[src/rtl/wb_bus_arbiter_pkg.sv]
// rtl/wb_bus_arbiter_pkg.sv - shared state encoding and master indices for wb_bus_arbiter
package wb_bus_arbiter_pkg;

    typedef enum logic [1:0] {
        ARB_IDLE,
        ARB_GNT_INST,
        ARB_GNT_DATA
    } arb_state_t;

    localparam int M_INST = 0;
    localparam int M_DATA = 1;

    // On a simultaneous request: 1 selects the data master, 0 the instruction master.
    function automatic logic tie_pick_data(input logic fixed_prio, input logic last_owner);
        return fixed_prio | ~last_owner;
    endfunction

endpackage

[src/rtl/wb_bus_arbiter_watchdog.sv]
// rtl/wb_bus_arbiter_watchdog.sv - stalled-strobe counter raising a one-cycle error pulse (WB_ARB_TIMEOUT_EN)
module wb_arb_watchdog #(
    parameter int TIMEOUT_CYCLES = 255
) (
    input  logic clk,
    input  logic rst,
    input  logic active_i,
    input  logic stb_i,
    input  logic ack_i,
    output logic err_o
);

    localparam logic [15:0] LIMIT = 16'(TIMEOUT_CYCLES);

    logic [15:0] cnt_q, cnt_d;

    assign err_o = active_i & (cnt_q == LIMIT);

    always_comb begin
        cnt_d = cnt_q;
        if (!active_i || err_o || ack_i) begin
            cnt_d = '0;
        end else if (stb_i) begin
            cnt_d = cnt_q + 16'd1;
        end
    end

    always_ff @(posedge clk) begin
        if (rst) begin
            cnt_q <= '0;
        end else begin
            cnt_q <= cnt_d;
        end
    end

endmodule

[src/rtl/wb_bus_arbiter.sv]
// rtl/wb_bus_arbiter.sv - two-master to one-slave Wishbone B4 classic arbiter; optional watchdog under WB_ARB_TIMEOUT_EN
import wb_bus_arbiter_pkg::*;

module wb_bus_arbiter #(
    parameter int FIXED_PRIO     = 0,
    parameter int TIMEOUT_CYCLES = 255
) (
    input  logic             clk,
    input  logic             rst,
    input  logic [1:0]       m_cyc,
    input  logic [1:0]       m_stb,
    input  logic [1:0]       m_we,
    input  logic [1:0][31:0] m_adr,
    input  logic [1:0][31:0] m_dat_w,
    input  logic [1:0][3:0]  m_sel,
    output logic [31:0]      m_dat_r,
    output logic [1:0]       m_ack,
    output logic [1:0]       m_err,
    output logic             s_cyc,
    output logic             s_stb,
    output logic             s_we,
    output logic [31:0]      s_adr,
    output logic [31:0]      s_dat_w,
    output logic [3:0]       s_sel,
    input  logic [31:0]      s_dat_r,
    input  logic             s_ack
);

    if (TIMEOUT_CYCLES < 1 || TIMEOUT_CYCLES > 65535) begin : g_bad_timeout
        $error("TIMEOUT_CYCLES must be within 1..65535");
    end

    arb_state_t state_q, state_d;
    logic       last_owner_q, last_owner_d;
    logic       granted;
    logic       owner;
    logic       own_cyc;
    logic       own_stb;
    logic       wd_err;

    assign granted = (state_q != ARB_IDLE);
    assign owner   = (state_q == ARB_GNT_DATA);
    assign own_cyc = granted & m_cyc[owner];
    assign own_stb = own_cyc & m_stb[owner];

`ifdef WB_ARB_TIMEOUT_EN
    wb_arb_watchdog #(
        .TIMEOUT_CYCLES(TIMEOUT_CYCLES)
    ) u_watchdog (
        .clk      (clk),
        .rst      (rst),
        .active_i (own_cyc),
        .stb_i    (own_stb),
        .ack_i    (s_ack),
        .err_o    (wd_err)
    );
`else
    assign wd_err = 1'b0;
`endif

    assign m_err   = {wd_err & owner, wd_err & ~owner};
    assign m_dat_r = s_dat_r;

    // Slave side follows the owner combinationally; a timed-out strobe is withheld for that cycle.
    always_comb begin
        s_cyc   = own_cyc;
        s_stb   = own_stb & ~wd_err;
        s_we    = 1'b0;
        s_adr   = '0;
        s_dat_w = '0;
        s_sel   = '0;
        m_ack   = '0;
        if (granted) begin
            s_we    = m_we[owner];
            s_adr   = m_adr[owner];
            s_dat_w = m_dat_w[owner];
            s_sel   = m_sel[owner];
        end
        if (s_stb && s_ack) begin
            m_ack[owner] = 1'b1;
        end
    end

    always_comb begin
        state_d      = state_q;
        last_owner_d = last_owner_q;
        unique case (state_q)
            ARB_IDLE: begin
                if (&m_cyc) begin
                    state_d = tie_pick_data(FIXED_PRIO != 0, last_owner_q) ? ARB_GNT_DATA : ARB_GNT_INST;
                end else if (m_cyc[M_INST]) begin
                    state_d = ARB_GNT_INST;
                end else if (m_cyc[M_DATA]) begin
                    state_d = ARB_GNT_DATA;
                end
            end
            ARB_GNT_INST: begin
                if (!m_cyc[M_INST]) begin
                    last_owner_d = 1'b0;
                    state_d      = m_cyc[M_DATA] ? ARB_GNT_DATA : ARB_IDLE;
                end
            end
            ARB_GNT_DATA: begin
                if (!m_cyc[M_DATA]) begin
                    last_owner_d = 1'b1;
                    state_d      = m_cyc[M_INST] ? ARB_GNT_INST : ARB_IDLE;
                end
            end
            default: state_d = ARB_IDLE;
        endcase
    end

    always_ff @(posedge clk) begin
        if (rst) begin
            state_q      <= ARB_IDLE;
            last_owner_q <= 1'b1;
        end else begin
            state_q      <= state_d;
            last_owner_q <= last_owner_d;
        end
    end

endmodule

[config.mk]
export PLATFORM = asap7
export DESIGN_NAME = wb_bus_arbiter
export DESIGN_NICKNAME = d
export VERILOG_FILES = /design/src/rtl/wb_bus_arbiter_pkg.sv /design/src/rtl/wb_bus_arbiter_watchdog.sv /design/src/rtl/wb_bus_arbiter.sv
export SDC_FILE = /design/constraint.sdc
export NUM_CORES = 1
export LEC_CHECK = 0
export ABC_AREA = 1
export BUFFER_PORTS_ARGS = -buffer_cell BUFx4_ASAP7_75t_R
export CORE_UTILIZATION = 27
export CORNER = TC
export DETAILED_ROUTE_END_ITERATION = 10
export PLACE_DENSITY = 0.83
export SETUP_SLACK_MARGIN = 50.0
export SYNTH_ARGS = -nofsm -noshare
export SYNTH_HDL_FRONTEND = slang
export SYNTH_SLANG_ARGS = --single-unit
[constraint.sdc]
# times in ps, capacitances in fF
create_clock -name clk -period 250 [get_ports clk]
set_clock_uncertainty 15 [all_clocks]
set_input_delay 37.5 -clock clk [delete_from_list [all_inputs] [get_ports clk]]
set_output_delay 37.5 -clock clk [all_outputs]
set_load 2 [all_outputs]
-- After elaboration in Yosys (flattened, before gate mapping)
Index checks and enable logic that the tools add are counted.
W data, S select, Z words.
- order comparisons: 2
- equality and inequality tests: 5
- muxes and demuxes: 31
- bitwise logic cells: 2
- reduce and logical (&&, ||, !) cells: 8
- operator list (cell ; number):
    $mux W32 ; 6
    $mux W2 ; 8
    $mux W4 ; 3
    $mux W1 ; 11
    $pmux W2 S3 ; 1
    $reduce_and A3 Y1 ; 2
    $ne A2 B2 Y1 const B ; 2
    $ne A4 B4 Y1 const B ; 1
    $reduce_bool A2 Y1 ; 2
    $and A1 B1 Y1 ; 2
    $eq A2 B1 Y1 const B ; 1
    $eq A2 B2 Y1 const B ; 1
    $logic_and A1 B1 Y1 ; 2
    $logic_not A2 Y1 ; 1
    $lt A1 B2 Y1 const B ; 1
    $pmux W1 S2 ; 1
    $reduce_and A2 Y1 ; 1
    $demux W1 S1 ; 1
    $ge A1 B1 Y1 const B ; 1
- flip-flop bits (word level): 3
- logic and storage cells: 50

-- Longest topological paths before layout
Gate-level depths: netlist of the first run.
- depth in word-level cells: 7
- mapped depth: 7
- depth with buffers taken out: 6

-- Worst setup path after synthesis of the first run
No wires, ideal clock.
- path type: register to output
- start point: reg state_q[1]
- end point: out s_adr[0]
- arrival: 187.5 ps
- setup slack: 10.0 ps
- cell stages (with the launch flop): 6
- buffers on the path: 1
- path through: DFFHQNx1 -> INVx4 -> NAND2x2 -> INVx2 -> BUFx2 -> AO22x1
- cells in the longest elaborated chain, start to end: 4
- ends and longest elaborated chain (item ; RTL line ; source):
    start: declaration ; wb_bus_arbiter.sv:33 ; arb_state_t state_q, state_d;
    start signal: assignment ; wb_bus_arbiter.sv:118 ; state_q <= state_d;
    $eq A2 B2 Y1 ; wb_bus_arbiter.sv:42 ; assign owner = (state_q == ARB_GNT_DATA);
    $mux W32 (not written as such) (2 in a row) ; wb_bus_arbiter.sv:75 ; s_adr = m_adr[owner];
    $mux W32 (*) ; wb_bus_arbiter.sv:73 ; if (granted) begin
    end: declaration ; wb_bus_arbiter.sv:22 ; output logic [31:0] s_adr,
Mark *: on every way between the ends. The rest lies on a longest branch, timed or not. The select of a mux whose other input is x is not followed.

-- Worst setup path in the final report of the first run
- start point: reg state_q[1]
- end point: out s_adr[4]
The elaborated chain is that of the path after synthesis.

==> results of run 1 <==
critical path, stage by stage (launching register included):
cell      delay [ps]
DFFHQNx1          62
INVx4             13
NAND2x2           20
INVx4             22
BUFx12f           24
AO22x1            28
BUFx4             27
report_power, final:
part           leakage, nW  total (mW)  internal, mW  switching (mW)
logic                 52.7       0.314         0.201           0.113
clock network        0.273      0.0235        0.0159         0.00754
registers            0.666      0.0187        0.0169         0.00186
total                 53.7       0.357         0.234           0.122
cell type report:
cell class,instances,area share [%]
Sequential cell,3,2.00
Clock buffer,4,0.667
Inverter,7,1.00
Tap cell,58,3.87
Timing Repair Buffer,239,62.2
Multi-Input combinational cell,95,30.0
Tie cell,2,0.200
logic make-up after synthesis:
| family | Yosys count | share of synthesized area (%) |
|---|---|---|
| AND/OR/NAND/NOR | 19 | 13.7 |
| AO/OA/AOI/OAI | 76 | 57.5 |
| flip-flops | 3 | 5.09 |
| other | 1 | 0.254 |
| buffers and inverters | 56 | 23.5 |
synth_stat cells:
| cell | n |
|---|---|
| AND2x2 | 1 |
| AND3x1 | 1 |
| AO221x1 | 1 |
| AO22x1 | 69 |
| AOI21x1 | 2 |
| BUFx2 | 47 |
| BUFx3 | 1 |
| BUFx6f | 1 |
| DFFHQNx1 | 3 |
| INVx1 | 4 |
| INVx2 | 2 |
| INVx4 | 1 |
| NAND2x1 | 7 |
| NAND2x2 | 1 |
| NAND3x1 | 1 |
| NAND3x2 | 2 |
| NOR2x1 | 4 |
| NOR3x1 | 2 |
| OA21x2 | 1 |
| OAI21x1 | 3 |
| TIELOx1 | 1 |
layer usage:
layer | up-vias | wire (um)
M7 | - | 0
M6 | 2 | 18
M5 | 18 | 122
M4 | 158 | 140
M3 | 289 | 373
M2 | 1204 | 280
M1 | 945 | -
through the flow:
step | std cells | util (%)
final | 408 | 70.3
after global routing | 408 | 70.3
after CTS | 404 | 69.1
after detailed placement | 394 | 62.9
after global placement | 394 | 62.9
after floorplan | 156 | -
sequential cells by signal, indices dropped and copies added (netlist names):
name	cells
state_q	2
last_owner_q	1
how the worst max path moves through the flow:
| stage | startpoint | to | slack [ps] | cells past startpoint |
|---|---|---|---|---|
| floorplan | state_q[1] | s_dat_w[14] | 14 | 5 |
| global placement | state_q[0] | m_ack[0] | -8 | 6 |
| detailed placement | state_q[0] | m_ack[0] | -10 | 6 |
| CTS | state_q[1] | s_adr[16] | -39 | 6 |
| global route | state_q[1] | s_adr[14] | -47 | 6 |
| finish | state_q[1] | s_adr[4] | -40 | 6 |
what timing repair did:
action | in CTS | in global routing
setup buffers | 4 | 3
pin swaps | 12 | 5
hold buffers | 0 | 0
cloned | 2 | 1
resized for setup | 119 | 13
endpoints found under the setup margin | 76 | 76
==> impl_metrics.csv, run 1 <==
group,metric,value,unit
run,maxCapViolCount,0,
worst_setup_path,cp.arrival,237,ps
min_path,min_from,"rst",
worst_setup_path,crit_fanout,14,
min_path,min_path_type,"in -> reg",
power,ir_worst_vdd,1.77,mV
sta,rsz0062_at_grt,"true",
power,power,0.357,mW
sta,worst_slew_pin_slew,50.5,ps
route,wl,936,um
floorplanning,die_h,9.98,um
layout,seq_area,0.875,sq um
clocking,insertion_delay,34,ps
floorplanning,ioPinCount,284,
logic_synthesis,syn-cell-area,17.2,sq um
worst_setup_path,critPathLaunchType,"flip-flop",
sta,finalSetupViolations,73,
global_routing,grt_busiest_layer,"M3",
placement,dp_hpwl,750,um
worst_setup_path,r2r_end,"state_q[0]",
global_routing,use_m2,19.4,%
floorplanning,num_rows,29,
layout,final_common_cell,"BUFx4",
logic_synthesis,ys_types,21,
global_routing,use_m4,5.30,%
route,viasPerCell,6.41,
floorplanning,coreArea,62.2,sq um
floorplanning,dieArea,99.6,sq um
power,p_leak,53.7,nW
clocking,cts_tree,"built",
clocking,cts_buffers,3,
min_path,min_path_cells,2,
floorplanning,initial_core_util,27.7,%
placement,io_buffers,217,
logic_synthesis,syn-instance-count,155,
sta,finalHoldViolations,0,
floorplanning,die_x,9.98,um
global_routing,grt_pass1_vias,2599,
clocking,clock_path_buffers,2,
sta,final_max_slew_viol_count,0,
sta,slew_headroom,84.2,%
layout,stdcell_area,43.7,sq um
layout,num-nets-final,528,
logic_synthesis,yosys.area.top_type_share,52.7,%
sta,period_share,116,%
worst_setup_path,path_class,"reg -> out",
sta,fmax,3.45,GHz
min_path,hold_end,"state_q[1]",
global_routing,grt_usage,10.7,%
route,vias,2616,
layout,antenna_cells,0,
worst_setup_path,cp.required,198,ps
clocking,path_clk_slew,10,ps
route,drtAntennaViolNets,0,
logic_synthesis,synth.avg_cell_area,0.111,sq um
logic_synthesis,ys_seq_elements,3,
route,wl_per_cell,2.29,um
placement,place_ws,-9.85,ps
outcome,status,"finished with violations",
clocking,clock-sinks,3,
logic_synthesis,yosys_warnings,1,
worst_setup_path,end_kind,"output pin",
layout,area_delta_synth_final,154,%
global_routing,overflow,0,
placement,place_area,39.1,sq um
route,drt_iter0_markers,29,
logic_synthesis,synth_area_leaders,"AO22x1, BUFx2, DFFHQNx1",
placement,globalplace.congestion,0.550,
sta,setup_ws,-39.8,ps
outcome,violations,"setup timing",
layout,nFillCells,269,
logic_synthesis,synth_seq_area_share,5.09,%
global_routing,m3_usage,19.6,%
clocking,htree_num_levels,1,
sta,tns,-2432,ps
sta,holdWs,5.41,ps
worst_setup_path,r2r_setup_slack,17,ps
route,drt_pass1_iterations,3,
worst_setup_path,rr_startpoint,"state_q[0]",
route,route.detailed.drc,0,
logic_synthesis,yosysTopAreaCell,"AO22x1",
worst_setup_path,worst_r2r_path_depth,8,
clocking,cts-root-buf,"BUFx2",
sta,period_minus_slack,290,ps
global_routing,grt_pass1_wl,1340,um
global_routing,grt_max_degree,32,
power,power_density,8160,nW/um^2
layout,final_cell_mix,"BUFx4, BUFx6f, AO22x2, AO22x1, BUFx3",
layout,multi_input_area,13.1,sq um
layout,drive_above_1_share,85.1,%
Note: power is estimated with default switching activity, not from simulation.
==> run 2, diff against run 1 <==
Settings changed: ABC_AREA 1 to default, CORE_UTILIZATION 27 to 26, PLACE_DENSITY 0.83 to 0.82.
==> run 2 against run 1 <==
  * The flow still finishes with violations (setup timing)
  * Critical path depth shrank 1
  * Via count shrank 5.5%
  * Fmax grew 7.7%
  * Utilization shrank 4.9 points
  * Non-clock buffer count shrank 11
  * Largest cell class unchanged
  * Largest power group unchanged
==> impl_metrics.csv, run 2 <==
group,metric,value,unit
power,ir_worst_vdd,1.18,mV
floorplanning,die_x,9.99,um
floorplanning,die_h,9.99,um
logic_synthesis,yosys_warnings,1,
global_routing,grt_max_degree,43,
sta,period_share,108,%
clocking,cts_hold_buf,0,
clocking,cts_tree,"built",
layout,top_register,"state_q",
placement,dp_hpwl,786,um
sta,finalHoldViolations,0,
logic_synthesis,yosys.area.top_type_share,52.7,%
placement,place_ws,11.6,ps
power,p_switching,0.0670,mW
logic_synthesis,synth.avg_cell_area,0.117,sq um
worst_setup_path,end_kind,"output pin",
route,vias,2471,
sta,tns,-898,ps
global_routing,grt_pass1_vias,2484,
worst_setup_path,crit_chain,"INVx3 > AND2x6 > BUFx6f > AO22x2 > BUFx4",
logic_synthesis,synth_top_cells_by_count,"AO22x2, BUFx2, AO22x1",
clocking,clock_path_buffers,2,
route,wl,891,um
power,p_comb_share,82.4,%
placement,place_area,37.9,sq um
floorplanning,coreArea,62.2,sq um
floorplanning,num_rows,29,
sta,setup_ws,-19.1,ps
logic_synthesis,synthFlopType,"DFFHQNx1",
worst_setup_path,path_delay_family,"buffers and inverters",
worst_setup_path,cp_slowest_stage_delay,59,ps
layout,antenna_cells,0,
layout,final_cell_mix,"BUFx4, AO22x2, BUFx6f, AO22x1, BUFx2",
layout,drive_above_1_share,94.2,%
min_path,min_from,"m_cyc[0]",
logic_synthesis,synth_area_leaders,"AO22x2, BUFx2, AO22x1",
outcome,violations,"setup timing",
logic_synthesis,async_flop_share,0,%
worst_setup_path,r2r_setup_slack,71,ps
layout,largest_reg_flops,2,
power,pwr-share-clk,10.2,%
clocking,cts_buffers,3,
logic_synthesis,yosysTopAreaCell,"AO22x2",
power,p_leak,50.8,nW
layout,final_common_cell,"BUFx4",
logic_synthesis,syn-instance-count,142,
placement,io_buffers,217,
logic_synthesis,ys_seq_elements,3,
worst_setup_path,critPathLaunchType,"flip-flop",
route,drt_iter0_markers,39,
sta,finalSetupViolations,73,
logic_synthesis,synth_seq_area_share,5.27,%
worst_setup_path,cp.required,198,ps
clocking,path_clk_slew,10,ps
route,drtAntennaViolNets,0,
clocking,htree_num_levels,1,
worst_setup_path,rr_startpoint,"state_q[0]",
logic_synthesis,ys_types,20,
power,swShare,29.3,%
min_path,hold_end,"state_q[0]",
min_path,min_path_cells,2,
layout,stdcell_area,40.7,sq um
worst_setup_path,cp.arrival,217,ps
clocking,cts-root-buf,"BUFx2",
power,internal-power,0.162,mW
outcome,status,"finished with violations",
sta,period_minus_slack,269,ps
floorplanning,initial_core_util,26.7,%
global_routing,grt_pass1_wl,1300,um
worst_setup_path,path_buf_inv,3,
floorplanning,dieArea,99.8,sq um
global_routing,grt_usage,10.3,%
sta,worst_slew_pin_slew,43.6,ps
layout,biggestRegsByFlops,"state_q: 2 flops, last_owner_q: 1 flops",
sta,holdWs,18.1,ps
worst_setup_path,worst_r2r_path_depth,4,
route,viasPerCell,6.43,
logic_synthesis,syn-cell-area,16.6,sq um
clocking,clock-sinks,3,
power,power_density,5630,nW/um^2
layout,final_util,65.4,%
min_path,min_path_type,"in -> reg",
sta,rsz0062_at_grt,"true",
worst_setup_path,crit_fanout,10,
placement,globalplace.congestion,0.583,
sta,final_max_slew_viol_count,0,
route,drt_pass1_iterations,2,
floorplanning,ioPinCount,284,
clocking,insertion_delay,34,ps
worst_setup_path,r2r_end,"last_owner_q",
worst_setup_path,path_class,"reg -> out",
worst_setup_path,cpMaxStageDelayCell,"DFFHQNx1",
layout,num-nets-final,504,
sta,slew_headroom,86.4,%
power,seqPwrFrac,7.4,%
layout,area_delta_synth_final,145,%
route,wl_per_cell,2.32,um
logic_synthesis,yosysMostFrequentCell,"AO22x2",
sta,fmax,3.72,GHz
run,maxCapViolCount,0,
route,route.detailed.drc,0,
global_routing,overflow,0,
run 2: changes by cell type in the layout (fill, tap and decap cells not counted), moves of 6 or more:
| cell | previous run | this run |
|---|---|---|
| AO22x1 | 25 | 4 |
| AO22x2 | 44 | 65 |
| BUFx4 | 168 | 177 |
| BUFx3 | 11 | 3 |
| BUFx4f | 8 | 2 |
| BUFx6f | 47 | 41 |
| NAND2x1 | 6 | 0 |
run 2: worst max-delay path by stage:
stage	from	to	slack (ps)	depth (start not counted)
floorplan	state_q[0]	s_dat_w[13]	31	4
global placement	state_q[1]	s_adr[31]	14	5
detailed placement	state_q[1]	s_sel[3]	12	5
CTS	state_q[1]	s_dat_w[11]	-20	5
global route	state_q[1]	s_dat_w[26]	-25	5
finish	state_q[1]	s_dat_w[1]	-19	5
run 2: stage by stage:
stage | power, mW | std cells
floorplan | 0.0964 | 143
global placement | 0.188 | 378
detailed placement | 0.189 | 378
CTS | 0.226 | 384
global route | 0.237 | 384
finish | 0.229 | 384
run 2: layout make-up:
class	count	area, sq um
Timing Repair Buffer	228	25.7
Fill cell	315	21.5
Multi-Input combinational cell	86	11.8
Tap cell	58	1.69
Sequential cell	3	0.875
Clock buffer	4	0.292
Inverter	3	0.175
Tie cell	2	0.0875
run 2: metal layers:
layer / vias to the layer above / track usage [%] / wire [um]
M1: 894 / - / -
M2: 1095 / 19.2 / 275
M3: 271 / 17.3 / 344
M4: 177 / 5.22 / 117
M5: 34 / 8.61 / 142
M6: 0 / 1.65 / 12
M7: - / 0 / 0
run 2: power groups by stage:
stage / Combinational, mW / Clock, mW / Sequential, mW
floorplan: 0.0791 / 0 / 0.0173
global placement: 0.171 / 0 / 0.0172
detailed placement: 0.171 / 0 / 0.0173
CTS: 0.185 / 0.0240 / 0.0170
global route: 0.195 / 0.0253 / 0.0170
finish: 0.189 / 0.0234 / 0.0170
run 2: cells by family after synthesis:
logic type | after synthesis | synth area share, %
AO/OA/AOI/OAI | 77 | 65.3
buffers and inverters | 52 | 24.0
AND/OR/NAND/NOR | 9 | 5.18
flip-flops | 3 | 5.27
other | 1 | 0.263
run 2: what timing repair did:
item	CTS	global route
setup buffers	2	0
cloned	0	0
endpoints found under the setup margin	73	73
resized for setup	68	21
pin swaps	1	1
==> run 3, diff against run 2 <==
Settings changed: CTS_CLUSTER_SIZE from default to 30, GPL_TIMING_DRIVEN from default to 0, PLACE_DENSITY 0.82 to 0.92.
==> run 3 against run 2 <==
  * The flow still finishes with violations (setup timing)
  * Sequential share of layout area down 0.24 points
  * Count of clock-buffer cells in the layout is the same
  * Clock power about the same
  * Critical path depth grew 1
  * Sequential cell count unchanged
  * Final area rose by 14%
  * Register-to-register slack worse by 3 ps
  * Fmax decreased by 0.70%
  * Combinational power grew 14%
  * Global-route usage rose by 1.5 points
  * Via count up 13%
  * Critical endpoint is now s_dat_w[29]
==> impl_metrics.csv, run 3 (synthesis results as in run 2) <==
group,metric,value,unit
power,power_density,5500,nW/um^2
layout,area_delta_synth_final,180,%
outcome,violations,"setup timing",
clocking,clock_path_buffers,2,
route,vias,2791,
sta,period_minus_slack,271,ps
floorplanning,ioPinCount,284,
placement,post-place-cells,450,
sta,slew_headroom,88.7,%
sta,setup_ws,-21.0,ps
power,ir_worst_vdd,1.50,mV
global_routing,grt_max_degree,11,
clocking,cts_tree,"built",
sta,period_share,108,%
outcome,status,"finished with violations",
layout,antenna_cells,0,
layout,final_cell_mix,"BUFx4, AO22x2, BUFx2, BUFx6f, BUFx3",
route,route.detailed.drc,0,
sta,fmax,3.69,GHz
route,wl,1020,um
floorplanning,num_rows,29,
layout,biggestRegsByFlops,"state_q: 2 flops, last_owner_q: 1 flops",
sta,holdWs,18.2,ps
floorplanning,initial_core_util,26.7,%
route,drt_iter0_markers,14,
placement,globalplace.congestion,0.579,
worst_setup_path,critPathLaunchType,"flip-flop",
sta,rsz0062_at_grt,"true",
placement,io_buffers,249,
route,drt_pass1_iterations,3,
floorplanning,dieArea,99.8,sq um
layout,largest_reg_flops,2,
layout,drive_above_1_share,96.3,%
clocking,path_clk_slew,9,ps
worst_setup_path,path_class,"reg -> out",
power,power,0.256,mW
worst_setup_path,cp.arrival,218,ps
global_routing,grt_usage,11.8,%
placement,place_area,44.2,sq um
sta,tns,-1147,ps
layout,num-nets-final,579,
worst_setup_path,end_kind,"output pin",
layout,final_cells,459,
route,viasPerCell,6.08,
sta,finalSetupViolations,73,
power,p_leak,56.1,nW
global_routing,grt_pass1_wl,1460,um
clocking,insertion_delay,34,ps
layout,top_register,"state_q",
run,maxCapViolCount,0,
sta,final_max_slew_viol_count,0,
worst_setup_path,cp.required,198,ps
worst_setup_path,crit_fanout,6,
clocking,cts_buffers,3,
floorplanning,die_x,9.99,um
sta,finalHoldViolations,0,
layout,stdcell_area,46.4,sq um
floorplanning,die_h,9.99,um
global_routing,grt_pass1_vias,2826,
global_routing,overflow,0,
floorplanning,coreArea,62.2,sq um
clocking,cts-root-buf,"BUFx2",
route,wl_per_cell,2.23,um
clocking,clock-sinks,3,
layout,nFillCells,319,
route,drtAntennaViolNets,0,
min_path,min_path_type,"in -> reg",
sta,worst_slew_pin_slew,36.3,ps
clocking,htree_num_levels,1,
placement,dp_hpwl,933,um
layout,final_common_cell,"BUFx4",
[run 3: power by group]
| part | switching, mW | internal [mW] | total, mW |
|---|---|---|---|
| sequential | 0.00114 | 0.0159 | 0.0170 |
| combinational | 0.0674 | 0.148 | 0.215 |
| clock | 0.00740 | 0.0159 | 0.0233 |
| total | 0.0759 | 0.180 | 0.256 |
[run 3: per-layer routing]
| metal | track usage (%) | wire, um |
|---|---|---|
| M7 | 0 | 0 |
| M6 | 0 | 0 |
| M5 | 9.34 | 153 |
| M4 | 7.48 | 171 |
| M3 | 22.2 | 423 |
| M2 | 19.5 | 274 |
[run 3: what timing repair did]
action | in CTS | in global routing
hold buffers | 0 | 0
cloned | 1 | 0
setup endpoints to repair | 73 | 73
gates resized for setup | 54 | 7
setup buffers | 4 | 0
pin swaps | 7 | 4
[run 3: cell type report]
class                           instances  area (sq um)  area share, %
Multi-Input combinational cell         86          11.8           25.5
Sequential cell                         3         0.889           1.92
Clock buffer                            4         0.292          0.628
Buffer                                 49          4.53           9.76
Tie cell                                2        0.0875          0.188
Tap cell                               58          1.69           3.64
Timing Repair Buffer                  254          26.9           58.0
Inverter                                3         0.175          0.377
[run 3: through the flow]
step | utilization, % | worst slack [ps]
CTS | 74.3 | -19.7
detailed placement | 71.1 | -4.06
global placement | 71.1 | -2.57
floorplan | - | 31.1
global route | 74.7 | -27.6
finish | 74.7 | -21.0
[run 3: worst paths after layout]
check | startpoint | end | slack (ps) | cells past startpoint
max | state_q[1] | s_dat_w[29] | -21 | 6
min | m_cyc[0] | state_q[0] | 18 | 2
min reg2reg | state_q[1] | last_owner_q | 59 | 2
max reg2reg | state_q[0] | state_q[0] | 69 | 4
[run 3: critical path, cell delays in order (launching register included)]
cell and delay, ps:
DFFHQNx1 59, INVx3 12, AND2x4 25, BUFx6f 22, BUFx6f 19, AO22x2 27, BUFx6f 18
